===== config.mk =====
export PLATFORM = ihp-sg13g2
export DESIGN_NAME = bcd_counter_segscan
export DESIGN_NICKNAME = d
export VERILOG_FILES = /design/src/rtl/bcd_counter_segscan.sv
export SDC_FILE = /design/constraint.sdc
export NUM_CORES = 1
export LEC_CHECK = 0
export ABC_AREA = 1
export BUFFER_PORTS_ARGS = -buffer_cell sg13g2_buf_2
export CAP_MARGIN = 30
export CORE_MARGIN = 17
export CORE_UTILIZATION = 26
export CTS_BUF_LIST = sg13g2_buf_8
export DETAILED_ROUTE_END_ITERATION = 12
export MAX_ROUTING_LAYER = Metal4
export PLACE_DENSITY = 0.39
export SYNTH_ARGS = -nofsm -noshare
export SYNTH_HDL_FRONTEND = slang
export SYNTH_SLANG_ARGS = --single-unit

===== constraint.sdc =====
create_clock -name mclk -period 4.2 [get_ports mclk]
set_input_delay 0.63 -clock mclk [delete_from_list [all_inputs] [get_ports mclk]]
set_output_delay 0.63 -clock mclk [all_outputs]
set_load 0.05 [all_outputs]

===== src/rtl/bcd_counter_segscan.sv =====
//------------------------------------------------------------------------------
// Module      : bcd_counter_segscan
// Description : Multi-digit up/down BCD counter with a multiplexed 7-segment
//               scan driver, carry/borrow pulse and optional zero blanking.
// Revision    : 1.0 - initial release
//------------------------------------------------------------------------------
`timescale 1ns/1ps
`default_nettype none

module bcd_counter_segscan #(
  parameter int DIGITS         = 8,
  parameter int TICK_DIV       = 50_000_000,
  parameter int SCAN_DIV       = 50_000,
  parameter int BLANK_LZ       = 0,
  parameter int COM_ACTIVE_LOW = 1,
  parameter int SEG_ACTIVE_LOW = 0
) (
  input  logic                  mclk,
  input  logic                  rst,
  input  logic                  en,
  input  logic                  up_dn,
  input  logic                  clr,
  output logic [4*DIGITS-1:0]   count_bcd,
  output logic                  carry,
  output logic [DIGITS-1:0]     seg_com,
  output logic [7:0]            seg_data
);

  localparam int c_TW = $clog2(TICK_DIV);
  localparam int c_SW = $clog2(SCAN_DIV);
  localparam int c_IW = (DIGITS > 1) ? $clog2(DIGITS) : 1;

  localparam logic [c_TW-1:0]   c_TICK_LAST = c_TW'(TICK_DIV - 1);
  localparam logic [c_TW-1:0]   c_TICK_ONE  = c_TW'(1);
  localparam logic [c_SW-1:0]   c_SCAN_LAST = c_SW'(SCAN_DIV - 1);
  localparam logic [c_SW-1:0]   c_SCAN_ONE  = c_SW'(1);
  localparam logic [c_IW-1:0]   c_IDX_LAST  = c_IW'(DIGITS - 1);
  localparam logic [c_IW-1:0]   c_IDX_ONE   = c_IW'(1);
  localparam logic [DIGITS-1:0] c_COM_OFF   = (COM_ACTIVE_LOW != 0) ? {DIGITS{1'b1}} : {DIGITS{1'b0}};
  localparam logic [7:0]        c_SEG_OFF   = (SEG_ACTIVE_LOW != 0) ? 8'hFF : 8'h00;

  logic [c_TW-1:0]     r_tick_cnt;
  logic [c_SW-1:0]     r_scan_cnt;
  logic [c_IW-1:0]     r_idx;
  logic                r_outputs_on;
  logic                w_tick;
  logic                w_stick;
  logic [4*DIGITS-1:0] w_inc;
  logic [4*DIGITS-1:0] w_dec;
  logic                w_inc_cy;
  logic                w_dec_bw;
  logic [c_IW-1:0]     w_next_idx;
  logic [DIGITS-1:0]   w_com_hot;
  logic [DIGITS-1:0]   w_blank;
  logic [3:0]          w_sel_digit;
  logic                w_sel_blank;

  function automatic logic [7:0] seg_pattern(input logic [3:0] d);
    case (d)
      4'd0:    seg_pattern = 8'b11111100;
      4'd1:    seg_pattern = 8'b01100000;
      4'd2:    seg_pattern = 8'b11011010;
      4'd3:    seg_pattern = 8'b11110010;
      4'd4:    seg_pattern = 8'b01100110;
      4'd5:    seg_pattern = 8'b10110110;
      4'd6:    seg_pattern = 8'b10111110;
      4'd7:    seg_pattern = 8'b11100000;
      4'd8:    seg_pattern = 8'b11111110;
      4'd9:    seg_pattern = 8'b11110110;
      default: seg_pattern = 8'b00000000;
    endcase
  endfunction

  assign w_tick  = (r_tick_cnt == c_TICK_LAST);
  assign w_stick = (r_scan_cnt == c_SCAN_LAST);

  always_ff @(posedge mclk or negedge rst) begin
    if (!rst) begin
      r_tick_cnt <= '0;
    end else if (w_tick) begin
      r_tick_cnt <= '0;
    end else begin
      r_tick_cnt <= r_tick_cnt + c_TICK_ONE;
    end
  end

  // Ripple increment/decrement across digits; the final carry/borrow marks a full wrap.
  always_comb begin
    w_inc    = count_bcd;
    w_dec    = count_bcd;
    w_inc_cy = 1'b1;
    w_dec_bw = 1'b1;
    for (int i = 0; i < DIGITS; i++) begin
      if (w_inc_cy) begin
        if (count_bcd[4*i +: 4] >= 4'd9) begin
          w_inc[4*i +: 4] = 4'd0;
        end else begin
          w_inc[4*i +: 4] = count_bcd[4*i +: 4] + 4'd1;
          w_inc_cy        = 1'b0;
        end
      end
      if (w_dec_bw) begin
        if (count_bcd[4*i +: 4] == 4'd0) begin
          w_dec[4*i +: 4] = 4'd9;
        end else begin
          w_dec[4*i +: 4] = count_bcd[4*i +: 4] - 4'd1;
          w_dec_bw        = 1'b0;
        end
      end
    end
  end

  always_ff @(posedge mclk or negedge rst) begin
    if (!rst) begin
      count_bcd <= '0;
      carry     <= 1'b0;
    end else if (clr) begin
      count_bcd <= '0;
      carry     <= 1'b0;
    end else if (w_tick && en) begin
      if (up_dn) begin
        count_bcd <= w_inc;
        carry     <= w_inc_cy;
      end else begin
        count_bcd <= w_dec;
        carry     <= w_dec_bw;
      end
    end else begin
      carry <= 1'b0;
    end
  end

  always_ff @(posedge mclk or negedge rst) begin
    if (!rst) begin
      r_scan_cnt <= '0;
    end else if (w_stick) begin
      r_scan_cnt <= '0;
    end else begin
      r_scan_cnt <= r_scan_cnt + c_SCAN_ONE;
    end
  end

  // A digit is blanked when it and every more-significant digit are zero.
  for (genvar gi = 0; gi < DIGITS; gi++) begin : g_blank
    if (gi == 0) begin : g_d0
      assign w_blank[gi] = 1'b0;
    end else begin : g_dn
      assign w_blank[gi] = (BLANK_LZ != 0) && ~|count_bcd[4*DIGITS-1:4*gi];
    end
  end

  always_comb begin
    if (!r_outputs_on || (r_idx == c_IDX_LAST)) begin
      w_next_idx = '0;
    end else begin
      w_next_idx = r_idx + c_IDX_ONE;
    end
  end

  always_comb begin
    w_com_hot   = '0;
    w_sel_digit = 4'd0;
    w_sel_blank = 1'b0;
    for (int i = 0; i < DIGITS; i++) begin
      if (w_next_idx == c_IW'(i)) begin
        w_com_hot[i] = 1'b1;
        w_sel_digit  = count_bcd[4*i +: 4];
        w_sel_blank  = w_blank[i];
      end
    end
  end

  // The first stick only switches the display on at digit 0.
  always_ff @(posedge mclk or negedge rst) begin
    if (!rst) begin
      r_idx        <= '0;
      r_outputs_on <= 1'b0;
      seg_com      <= c_COM_OFF;
      seg_data     <= c_SEG_OFF;
    end else if (w_stick) begin
      r_idx        <= w_next_idx;
      r_outputs_on <= 1'b1;
      seg_com      <= w_com_hot ^ c_COM_OFF;
      seg_data     <= (w_sel_blank ? 8'h00 : seg_pattern(w_sel_digit)) ^ c_SEG_OFF;
    end
  end

endmodule

`default_nettype wire


## After elaboration in Yosys (flattened, before gate mapping)

Memory sizes are Yosys's and may differ from the RTL's. A register that Yosys moved wholly into a read port is not among the register bits.
Index checks and enable logic that the tools add are counted.

| storage, ports and cells | value |
|---|---|
| register bits | 95 |
| memory bits (read-only) | 112 |
| input bits | 5 |
| output and inout port bits | 49 |
| word-level logic and storage cells | 174 |
| memories kept | 1 |

Memory list:

| name | words | bits a word | read ports | clocked after memory_dff | write ports | line | RTL |
|---|---|---|---|---|---|---|---|
| (no name shown) | 16 | 7 | 1 | 1 | 0 | 59 | `case (d)` |

| operators by class | value |
|---|---|
| add/subtract/negate cells | 19 |
| order comparisons | 8 |
| eq/ne operators | 17 |
| muxes and demuxes | 85 |
| bitwise logic cells | 1 |
| reductions and logical operators | 28 |

Operator list:

| kind | count |
|---|---|
| $mux W4 | 38 |
| $mux W32 | 3 |
| $mux W1 | 41 |
| $add A4 B1 Y4 const B | 8 |
| $ge A4 B4 Y1 const B | 8 |
| $logic_not A4 Y1 | 8 |
| $sub A4 B1 Y4 const B | 8 |
| $add A26 B1 Y26 const B | 1 |
| $eq A26 B26 Y1 const B | 1 |
| $mux W26 | 1 |
| $ne A3 B1 Y1 const B | 7 |
| $reduce_and A3 Y1 | 7 |
| $reduce_bool A3 Y1 | 7 |
| $add A16 B1 Y16 const B | 1 |
| $eq A16 B16 Y1 const B | 1 |
| $mux W16 | 1 |
| $eq A3 B3 Y1 const B | 5 |
| $not A8 Y8 | 1 |
| $eq A3 B2 Y1 const B | 2 |
| $add A3 B1 Y3 const B | 1 |
| $eq A3 B1 Y1 const B | 1 |
| $logic_not A3 Y1 | 1 |
| $mux W3 | 1 |
| $logic_not A1 Y1 | 2 |
| other kinds (3) | 3 |

## Depth between registers and ports, before layout

Gate-level depths: netlist of run 1.

| depth | value |
|---|---|
| depth in word-level cells | 12 |
| depth in mapped cells | 14 |
| mapped depth without buffers | 14 |

## Least setup slack after synthesis of run 1

Ideal clock, no wire load.

| timing path | value |
|---|---|
| path type | input to register |
| from | input up_dn |
| to | register count_bcd[31] |
| library setup time | 119 ps |
| arrival time | 1688 ps |
| data required time | 4081 ps |
| slack | 2394 ps |
| cell stages on the path | 12 |
| buffers on the path | 2 |
| cells stage by stage | buf_1 > inv_1 > nor2_1 > inv_1 > buf_1 > nor2_1 > inv_1 > nand2_1 > nor3_1 > nand2_2 > a21oi_1 > a21o_1 |

| between the ends | value |
|---|---|
| word-level cells in the longest chain between the ends | 3 |
| elaborated cells on any way between the ends | 6 |
| those cells by class | 1 x eq/ne; 3 x mux; 2 x reduce/logical |

RTL lines:

| item | line | RTL |
|---|---|---|
| start: declaration | 21 | `input logic up_dn,` |
| $mux W32 | 121 | `if (up_dn) begin` |
| $mux W32 | 120 | `end else if (w_tick && en) begin` |
| $mux W32 | 117 | `end else if (clr) begin` |
| end signal: assignment | 122 | `count_bcd <= w_inc;` |
| end signal: assignment | 125 | `count_bcd <= w_dec;` |
| end: declaration | 23 | `output logic [4*DIGITS-1:0] count_bcd,` |

Parallel ways exist; a longest one is shown, timed or not. The select of a mux whose other input is x is not followed.
A chain may end at the register's enable or synchronous reset.

## Final worst setup path of run 1

| timing path | value |
|---|---|
| from | register r_tick_cnt[0] |
| to | register count_bcd[16] |

| between the ends | value |
|---|---|
| word-level cells in the longest chain between the ends | 4 |

RTL lines:

| item | line | RTL |
|---|---|---|
| start: declaration | 42 | `logic [c_TW-1:0] r_tick_cnt;` |
| start signal: assignment | 83 | `r_tick_cnt <= r_tick_cnt + c_TICK_ONE;` |
| $eq A26 B26 Y1 | 74 | `assign w_tick = (r_tick_cnt == c_TICK_LAST);` |
| $logic_and A1 B1 Y1 | 120 |  |
| $reduce_bool A2 Y1 (no source line) | n/a |  |
| $reduce_and A3 Y1 (no source line) | n/a |  |

No other way between the ends.

==> out/summary.md, run 1 <==
A synthesized cell averages 13.87 um^2. The routed design has 21.34 mm of wire. The tree built by TritonCTS fans out to 94 sinks. TritonCTS buffer count: 17. Data on the critical path arrives at its endpoint at 2.09 ns.

After synthesis, the cell types taking the most area are dfrbpq_1, nor2_1, nand2_1, inv_1, o21ai_1. The area growth from synthesis to layout is 9.850%, and the post-route worst hold slack is 0.2725 ns. The design draws 2.685 mW. Number of vias per cell: 6.026.

The placement row count is 50. 0 antenna diodes ended up in the layout. Post-CTS repair changed the size of 0 cells. The share of layout cells above drive strength 1 was 0.1093. Count of port buffers added during placement: 52.

The clock period could shrink to 1.983 ns. The run gives 0 as the initial antenna violation count. The logs give 4,974 for the number of global-route vias before repair and 0 for the total grt overflow. For the final layout net count, the log shows 783.

By count the netlist is led by inv_1, nor2_1, nand2_1. During tapcell insertion the tool placed 0 well taps. Pin count of the biggest net entering global routing: 17. For the boundary pin count, the log shows 54. The clock tree synthesis step divided the H-tree into 4 levels.

Traced cell by cell, the critical path runs through nand2_1 -> nor3_2 -> nand4_1 -> nor3_2 -> a21oi_2 -> inv_1 -> o21ai_1 -> nor2b_1 -> nand3_1 -> o21ai_1. The die covers 51,470 um^2. STA classifies the critical path startpoint as a register. In this run the standard cell core region covers 36,380 um^2. The die width works out to 226.9 um. Post-route clock period utilization: 0.4722. After routing, the total negative slack on setup checks comes to 0 ns.

The synthesized design spends more area on one cell type than any other, namely dfrbpq_1. The global-route total usage across every layer is 0.07808, and the number of design-rule violations left by the first detailed-router iteration is 216. After detailed routing, the number of remaining DRC violations is 0. The run gives 1 as the max-fanout violation count. The kind of capture point of the worst setup path is a register. The clock passes through at most 2 buffers. The clock-pin slew of the registers on the worst-case setup and hold paths works out to 0.03 ns. The analysis attributes to cell leakage a power of 1644 nW. The number of detailed-route iterations in the first pass was 4. Synthesized flop and latch total: 94.

For the register area share after synthesis, the log shows 0.4762. The peak per-stage delay on the critical path is 0.27 ns, and the area occupied by multi-input gates is 4331 um^2. In this run the remaining antenna-violating nets after routing total 0. The checks that failed: fanout limit.

In this run the worst hold path is classified as reg -> reg. The average wire per standard cell is 27.43 um, and the post-CTS setup repair buffer count is 0. The placer's final routability congestion estimate came out at 0.5973. Clock latency of the later-clocked register in the worst-skew pair: 0.24 ns. Synthesis produced 697 cells.

Summed over all nets, the half-perimeter wirelength after detailed placement is 17.10 mm. The critical-path cell with the highest stage delay is nor2b_1. The count of warnings emitted by yosys was 1. Vertical die dimension: 226.9 um. The worst-case IR drop observed on VDD is 0.01397 V. The area of the mapped netlist came out at 9671 um^2. The number of slew-limit violations in the final report was 0; the total area of sequential cells was 4605 um^2. Cell at the root of the clock tree: buf_8.

For the relative slew slack, the log shows 0.8390. The tool flagged a number of max-cap violations equal to 0. TritonCTS built the clock tree. The run finished, with violations left. The logs give 0 for the count of final setup violators and 0 for the final number of hold-violating endpoints. The initial core utilization is 0.2658, and the highest attainable clock frequency is 504.2 MHz.

Setup repair after global routing left no endpoint under its margin. In this run, distinct cell masters in the synthesized netlist total 28. Of all nets on the critical path, the largest fanout is 8.

For the final database, setup skew stands at 0.007881 ns. The number of hold buffers added after cts was 0. The slew of the pin with the lowest slew margin was 0.4037 ns. Dominant cell by count in the synthesized netlist: inv_1.

Power spread over the standard cell area amounts to 252.7 nW/um^2. The data required time of the critical path is 4.30 ns, and the proportion of netlist area held by the largest area contributor is 0.4762. In the synthesized netlist the dominant register cell turns out to be dfrbpq_1.

Via count: 4,688. The global-route wire length before repair was 33.13 mm. The startpoint-to-endpoint class of the critical path was reg -> reg.

The tools report the net count after synthesis as 702. The run gives 2,495 as the number of fill cells in the layout.
[logic make-up (layout without fill, tap and decap cells)]
kind of cell | count (synthesis) | after routing | synth area share
xor gates and xnor gates | 31 | 31 | 0.04653
other | 1 | 1 | 0.0007505
DFF | 94 | 94 | 0.4762
AOI/OAI and AO/OA | 125 | 125 | 0.1247
and+or+nand+nor | 318 | 318 | 0.2766
buffers and inverters | 128 | 209 | 0.07524
[sequential cells by signal, indices dropped and copies added, names as in the netlist]
register      cells
carry             1
count_bcd        32
r_idx             3
r_outputs_on      1
r_scan_cnt       16
r_tick_cnt       26
seg_com           8
seg_data          7
[metrics by stage]
stage	util	cell area, um^2	cells	setup WS [ns]
after floorplan	-	9671	697	2.394
after global placement	0.2807	10210	759	2.112
after detailed placement	0.2807	10210	759	2.043
after CTS	0.2920	10620	778	2.137
after global routing	0.2920	10620	778	1.919
final	0.2920	10620	778	2.217
[final cells by class]
cell class	instances	area share
Clock buffer	17	0.03775
Clock inverter	2	0.001025
Inverter	113	0.05790
Multi-Input combinational cell	474	0.4077
Sequential cell	94	0.4335
Tie cell	1	0.0006832
Timing Repair Buffer	77	0.06149
[placed cells by master, fill, tap and decap left out, drive strengths merged]
master | synthesis | final
inv | 113 | 115
nor2 | 106 | 106
nand2 | 103 | 103
dfrbpq | 94 | 94
buf | 15 | 94
o21ai | 67 | 67
nor3 | 38 | 38
a21oi | 31 | 31
xnor2 | 24 | 24
nand3 | 22 | 22
a22oi | 21 | 21
nor2b | 16 | 16
nand4 | 11 | 11
nor4 | 9 | 9
xor2 | 7 | 7
and3 | 6 | 6
nand2b | 5 | 5
a221oi | 4 | 4
nand3b | 2 | 2
a21o | 2 | 2
tielo | 1 | 1
[layer usage]
metal   wire, um  vias up  GRT usage
Metal5         0        -          -
Metal4       367        0   0.002374
Metal3      9879       49    0.09525
Metal2     11090     2130     0.1319
Metal1         -     2509          -
[worst max-delay path: cells and delay by family (launching register included)]
kind	cells	cell delay, ns
simple gates	6	1.11
compound gates	3	0.36
flops	1	0.21
buf+inv	1	0.16
[where the power goes]
group / internal (mW) / switching (mW) / total, mW
Clock: 0.296 / 0.235 / 0.533
Sequential: 1.34 / 0.108 / 1.45
Combinational: 0.210 / 0.492 / 0.702
Total: 1.85 / 0.835 / 2.68
[final timing paths]
kind,startpoint,to,depth (start not counted),slack [ns]
worst max-delay path,r_tick_cnt[0]$_DFF_PN0_,count_bcd[16]$_DFFE_PN0P_,10,2.22
min in group asynchronous,rst,count_bcd[24]$_DFFE_PN0P_,1,0.63
worst min-delay path,r_scan_cnt[0]$_DFF_PN0_,r_scan_cnt[0]$_DFF_PN0_,1,0.27
worst max register to register,r_tick_cnt[0]$_DFF_PN0_,count_bcd[16]$_DFFE_PN0P_,10,2.22
worst min register to register,r_scan_cnt[0]$_DFF_PN0_,r_scan_cnt[0]$_DFF_PN0_,1,0.27
max in group asynchronous,rst,r_scan_cnt[2]$_DFF_PN0_,6,2.52
Note: power is estimated with default switching activity, not from simulation.
==> run 2, diff against run 1 <==
--- a/config.mk
+++ b/config.mk
@@ -13,7 +13,7 @@
 export CTS_BUF_LIST = sg13g2_buf_8
 export DETAILED_ROUTE_END_ITERATION = 12
 export MAX_ROUTING_LAYER = Metal4
-export PLACE_DENSITY = 0.39
+export PLACE_DENSITY = 0.4
 export SYNTH_ARGS = -nofsm -noshare
 export SYNTH_HDL_FRONTEND = slang
 export SYNTH_SLANG_ARGS = --single-unit
==> constraint.sdc (replaced) <==
create_clock -name mclk -period 1.7 [get_ports mclk]
set_input_delay 0.255 -clock mclk [delete_from_list [all_inputs] [get_ports mclk]]
set_output_delay 0.255 -clock mclk [all_outputs]
set_load 0.05 [all_outputs]
==> run 2 against run 1 <==
The run still ends with fanout limit unresolved. Combinational power grew to 2.9 times the previous value. Non-clock buffer count rose by 83. Register-to-register slack worse by 2.1 ns. Worst hold slack gained 0.0019 ns. Sequential power grew 140%. First-iteration DRC count grew 1.9%. Critical path type unchanged. Critical endpoint is now r_tick_cnt[25]$_DFF_PN0_. Largest cell class unchanged. Largest power group unchanged.
==> out/summary.md, run 2 (synthesized netlist as in run 1, its figures left out) <==
The run finished, with violations left. The final reports fail on fanout limit. The run gives 0.512 as the part of the total power dissipated in sequential elements. The global-route wire length before repair was 33.62 mm; the clock latency of the later-clocked register in the worst-skew pair was 0.24 ns.

The first routing iteration left 220 violations. The number of slew-limit violations in the final report was 0; the switching power of the nets was 2.099 mW. The tools report the non-filler instance count after layout as 861.

The number of tapcells was 0; the total grt overflow was 0. The routed layout has 5,040 vias. Data arrives at the worst endpoint at 1.72 ns. The root buffer cell chosen for the clock tree is buf_8. The count of final setup violators is 0. Clock-pin slew of the registers on the worst-case setup and hold paths: 0.03 ns. The floorplan step set the die width to 226.9 um. The register with the most flip-flops in the final layout is count_bcd. In the final layout, the registers with the most flip-flops are count_bcd (32), r_tick_cnt (26), r_scan_cnt (16). The tools report the kind of capture point of the worst setup path as a register. The power share of the combinational group is 0.297, and the count of port buffers added during placement is 52. In this run the remaining antenna-violating nets after routing total 0. The tools report the internal power as 4.670 mW.

The die outline area was 51,470 um^2; the slew of the pin with the lowest slew margin was 0.2422 ns. The clock group share of total power was 0.192; the final layout net count was 866. The pin count of the biggest net entering global routing was 17. The tools report the initial core utilization as 0.2658. The total area inside the core boundary comes to 36,380 um^2. Leaving out fill and tap cells, the most frequent cell in the layout is inv_1. The worst IR drop on VDD is 0.006252 V. Dividing the detail-routed wire length by the instance count gives 25.36 um.

The post-route minimum period is 1.600 ns, and the number of flip-flops under the largest register name is 32. The run gives 50 as the placement row count. The repair_antennas step left the layout with diodes totalling 0. The logs give 2 for the maximum clock path buffer count and 4 for the maximum level of the CTS H-tree. Final core area utilization: 0.3145. The tools report the initial antenna violation count as 0. The tool flagged a number of max-cap violations equal to 0. The logs give 0.07870 for the global-route total usage across every layer and 54 for the boundary pin count.

The path class of the lowest-slack min-delay path was reg -> reg. Across the routed clock network, the largest skew measured is 0.005689 ns. The number of vias per cell is 5.854. Overall power consumption after layout is estimated at 6.770 mW. The final number of hold-violating endpoints came out at 0.

The relative slew slack is 0.9034, and the maximum fanout encountered on the critical timing path is 3. For the placer's final routability congestion estimate, the log shows 0.6153. The number of global-route vias before repair came out at 5,138.

Before antenna repair, the detailed router went through 4 iterations. The switching power as a share of total power is 0.3100, and the clock sink count is 94. TritonCTS built the clock tree.

The startpoint-to-endpoint class of the critical path was reg -> reg. The wire-length estimate of the detail-placed layout is 17.67 mm. From synthesis to final layout, the design area changed by 18.31%. Post-route clock period utilization: 0.9411. At the worst endpoint, the required time is 1.82 ns. In the routed design, unresolved DRC markers number 0. The max-fanout violation count was 1. After clock tree synthesis, the flow added hold-fix buffers numbering 0. Setup repair after global routing could not meet its margin everywhere.

In this run, placement finished with an instance count of 820. In the layout the commonest cells are inv_1, nor2_1, nand2_1. Summed over all cells, the static leakage comes to 1592 nW. The share of layout cells above drive strength 1 is 0.1614. The vertical die dimension was 226.9 um.

The tools report the TritonCTS buffer count as 17. For this run, the top clock speed supported by timing is 625.0 MHz. The type of element launching the critical path is a register. The post-detailed-routing wire length was 21.83 mm; the power density over the cells was 591.7 nW/um^2. For the setup TNS, the log shows 0 ns.
-- run 2: power groups by stage --
stage                     registers, mW  clock network, mW  logic [mW]
after floorplan                    3.90                  0       0.879
after global placement             3.49                  0        1.96
final                              3.46               1.30        2.01
after CTS                          3.46               1.33        1.99
after global routing               3.49               1.40        2.22
after detailed placement           3.50                  0        1.97
-- run 2: repair_timing --
item,in CTS,in global routing
setup buffers,6,17
pin swaps,4,27
setup endpoints to repair,4,40
resized for setup,2,44
cloned,0,0
-- run 2: metrics by stage --
step / setup WS, ns / cell area [um^2] / hold WS (ns)
3_5_place_dp: -0.08546 / 10670 / 0.2681
4_1_cts: 0.001922 / 11140 / 0.2741
3_3_place_gp: -0.08425 / 10670 / 0.2567
5_1_grt: -0.04636 / 11440 / 0.2883
2_1_floorplan: 0.08826 / 9671 / 0.2478
6_report: 0.1001 / 11440 / 0.2744
-- run 2: routing by layer --
layer   routed length (um)  GRT usage
Metal5                   0          -
Metal4                 496  0.0002544
Metal2               11740     0.1413
Metal3                9596    0.09119
-- run 2: final timing paths --
| kind | startpoint | end | slack, ns | depth (start not counted) |
|---|---|---|---|---|
| worst max-delay path | r_tick_cnt[2]$_DFF_PN0_ | r_tick_cnt[25]$_DFF_PN0_ | 0.10 | 11 |
| worst min-delay path | r_scan_cnt[0]$_DFF_PN0_ | r_scan_cnt[0]$_DFF_PN0_ | 0.27 | 1 |
| worst max register to register | r_tick_cnt[2]$_DFF_PN0_ | r_tick_cnt[25]$_DFF_PN0_ | 0.10 | 11 |
| worst min register to register | r_scan_cnt[0]$_DFF_PN0_ | r_scan_cnt[0]$_DFF_PN0_ | 0.27 | 1 |
| max in group asynchronous | rst | r_tick_cnt[16]$_DFF_PN0_ | 0.89 | 3 |
| min in group asynchronous | rst | r_idx[2]$_DFFE_PN0P_ | 0.40 | 2 |
-- run 2: layout make-up --
class | count | area, um^2
clock buffers | 17 | 401.0
multi-input cells | 474 | 4465
clock inverters | 2 | 10.89
tie cells | 1 | 7.258
fillers | 2488 | 24940
repair buffers | 160 | 1310
flip-flops and latches | 94 | 4616
inverters | 113 | 631.4
-- run 2: worst max-delay path, stage by stage (launching register included) --
cell	delay [ns]
dfrbpq_2	0.19
nand3_1	0.12
nor3_2	0.12
nand4_1	0.15
nor3_2	0.14
nand4_1	0.20
nor3_2	0.19
buf_2	0.13
nand4_1	0.09
nand2_1	0.05
nand2_1	0.05
nor2b_1	0.05
==> run 3, diff against run 2 <==
--- a/config.mk
+++ b/config.mk
@@ -13,7 +13,7 @@
 export CTS_BUF_LIST = sg13g2_buf_8
 export DETAILED_ROUTE_END_ITERATION = 12
 export MAX_ROUTING_LAYER = Metal4
-export PLACE_DENSITY = 0.4
+export PLACE_DENSITY_LB_ADDON = 0.15
 export SYNTH_ARGS = -nofsm -noshare
 export SYNTH_HDL_FRONTEND = slang
 export SYNTH_SLANG_ARGS = --single-unit
==> run 3 against run 2 <==
The flow still finishes with violations (fanout limit). Clock-buffer cell count unchanged. Sequential power barely moved. First-iteration DRC count increased by 22%. Final cell count is 2.2% lower. Global-route usage is 0.11 points higher. Via count down 1.1%. Critical endpoint is now r_tick_cnt[24]$_DFF_PN0_.
==> out/summary.md, run 3 (synthesized netlist as in run 1, its figures left out) <==
The run finished, with violations left. The final reports fail on fanout limit. The core region is 36,380 um^2. count_bcd holds more flip-flops than any other register. The post-route clock period utilization was 0.9834. The tools report the placer's final routability congestion estimate as 0.6089. The average wire per standard cell is 25.87 um. Overall power consumption after layout is estimated at 6.753 mW. The number of antenna diodes in the final layout is 0. The clock sink count is 94. Entering global routing, the biggest net connects 17 pins. After detailed routing, the number of remaining DRC violations is 0. The number of global-route vias before repair was 5,144; the worst setup margin was 0.02817 ns. The most critical setup path has its endpoint at r_tick_cnt[24]$_DFF_PN0_. The first detailed-routing pass took 4 iterations. For the static leakage power, the log shows 1605 nW. The clock tree synthesis step divided the H-tree into 4 levels. Register-to-register setup slack: 0.03 ns. The floorplan has 50 rows. The tools report the number of slew-limit violations in the final report as 0.

Area growth from synthesis to layout: 16.34%. For this run the aggregate overflow at the end of global routing stands at 0. The number of flip-flops under the largest register name is 32. Number of fill cells in the layout: 2,479.

The run gives 0 as the number of hold buffers added after cts. The logs give 268 for the number of design-rule violations left by the first detailed-router iteration and 0 for the post-route antenna net violation count. At the pin with the least slew margin, the transition time is 0.2390 ns. Using the TritonRoute via totals, the vias-per-cell ratio works out to 5.923. In this run the worst setup path begins at r_tick_cnt[1]$_DFF_PN0_. The tools report the worst IR drop on VDD as 0.01121 V. In this run the tool buffered the top-level ports with 52 buffer cells. The cell total after placement is 811, and the number of tapcells is 0.

For the die outline area, the log shows 51,470 um^2. Leaving out fill and tap cells, the most frequent cell in the layout is inv_1. The share of layout cells above drive strength 1 was 0.1473. From bottom edge to top edge, the die measures 226.9 um. The setup path with the least slack is of type reg -> reg.

The tools report the global-route total usage across every layer as 0.07979. STA classifies the critical path startpoint as a register. Setup repair after global routing could not meet its margin everywhere. The tools report the non-filler instance count after layout as 842.

In this run the worst hold path is classified as reg -> reg. For this design the ratio of total power to cell area is 600.2 nW/um^2. The die width is 226.9 um. At the placement stage, the worst setup path has a slack of 0.04004 ns. The wire-length estimate of the detail-placed layout is 17.59 mm. The kind of capture point of the worst setup path was a register. The run gives 0.24 ns as the clock latency of the later-clocked register in the worst-skew pair.

In the layout the commonest cells are inv_1, nor2_1, nand2_1. For the worst setup path, the data required time is 1.81 ns. The final core area utilization is 0.3093, and the count of final setup violators is 0.

The initial antenna violation count is 0. Cell at the root of the clock tree: buf_8. The worst register-to-register path begins at r_tick_cnt[1]$_DFF_PN0_. The logs give 598.1 MHz for the highest attainable clock frequency and 847 for the final layout net count.

The maximum fanout encountered on the critical timing path is 5, and the post-route minimum period is 1.672 ns. The relative slew slack came out at 0.9047. Across the routed clock network, the largest skew measured is 0.005328 ns. The tightest hold path in the finished design has a slack of 0.2685 ns. Across the run, the number of max-cap violations was 0. For the maximum clock path buffer count, the log shows 2.

The max-fanout violation count was 1. For the global-route wire length before repair, the log shows 33.87 mm. Measured in cells, the most critical reg-to-reg path has a length of 11. The endpoint identified for the worst register-to-register timing path is r_tick_cnt[24]$_DFF_PN0_. The clock-pin slew of the registers on the worst-case setup and hold paths was 0.03 ns; the initial core utilization was 0.2658. The tools report the final number of hold-violating endpoints as 0. The routed design has 21.78 mm of wire. The via count is 4,987.

Data on the critical path arrives at its endpoint at 1.78 ns. The TritonCTS buffer count came out at 17. TritonCTS built the clock tree. The largest registers in the layout are count_bcd (32), r_tick_cnt (26), r_scan_cnt (16). The tools report the boundary pin count as 54.
run 3: how the worst min path moves through the flow:
stage | startpoint | endpoint | slack [ns] | cells past startpoint
after floorplan | r_scan_cnt[0]$_DFF_PN0_ | r_scan_cnt[0]$_DFF_PN0_ | 0.25 | 1
final | r_scan_cnt[1]$_DFF_PN0_ | r_scan_cnt[1]$_DFF_PN0_ | 0.27 | 1
after global placement | r_scan_cnt[0]$_DFF_PN0_ | r_scan_cnt[0]$_DFF_PN0_ | 0.26 | 1
after global routing | r_scan_cnt[0]$_DFF_PN0_ | r_scan_cnt[0]$_DFF_PN0_ | 0.28 | 1
after CTS | en | carry$_DFF_PN0_ | 0.27 | 3
after detailed placement | r_scan_cnt[1]$_DFF_PN0_ | r_scan_cnt[1]$_DFF_PN0_ | 0.26 | 1
run 3: stage by stage:
stage | setup TNS [ns] | area (um^2)
2_1_floorplan | 0 | 9671
3_3_place_gp | 0 | 10620
3_5_place_dp | 0 | 10620
4_1_cts | 0 | 11030
5_1_grt | -0.3082 | 11250
6_report | 0 | 11250
run 3: critical path, cell delays in order (launching register included):
cell and delay (ns):
dfrbpq_2 0.20, nand2_2 0.07, nor3_2 0.11, nand4_1 0.14, buf_1 0.11, nor3_2 0.10
nand3_1 0.13, nor3_2 0.13, nand3_1 0.15, nor3_2 0.19, nand2b_1 0.11, a22oi_1 0.09
run 3: power breakdown:
part	total, mW	switching (mW)	internal [mW]
sequential	3.47	0.155	3.31
clock	1.31	0.572	0.732
combinational	1.98	1.37	0.607
run 3: timing repair:
action	4_1_cts	5_1_grt
endpoints found under the setup margin	0	44
setup buffers	0	14
gates resized for setup	0	28
run 3: routing by layer:
metal,global-route usage,up-vias,wire [um]
Metal3,0.09292,82,9648
Metal4,0.002035,0,567
Metal1,-,2653,-
Metal5,-,-,0
Metal2,0.1408,2252,11570
run 3: final cells by class:
class / instances / area, um^2 / share of cell area
tie cells: 1 / 7.258 / 0.0006451
flip-flops and latches: 94 / 4609 / 0.4096
inverters: 113 / 626.0 / 0.05564
multi-input cells: 474 / 4433 / 0.3940
repair buffers: 141 / 1165 / 0.1035
clock inverters: 2 / 10.89 / 0.0009676
clock buffers: 17 / 401.0 / 0.03564
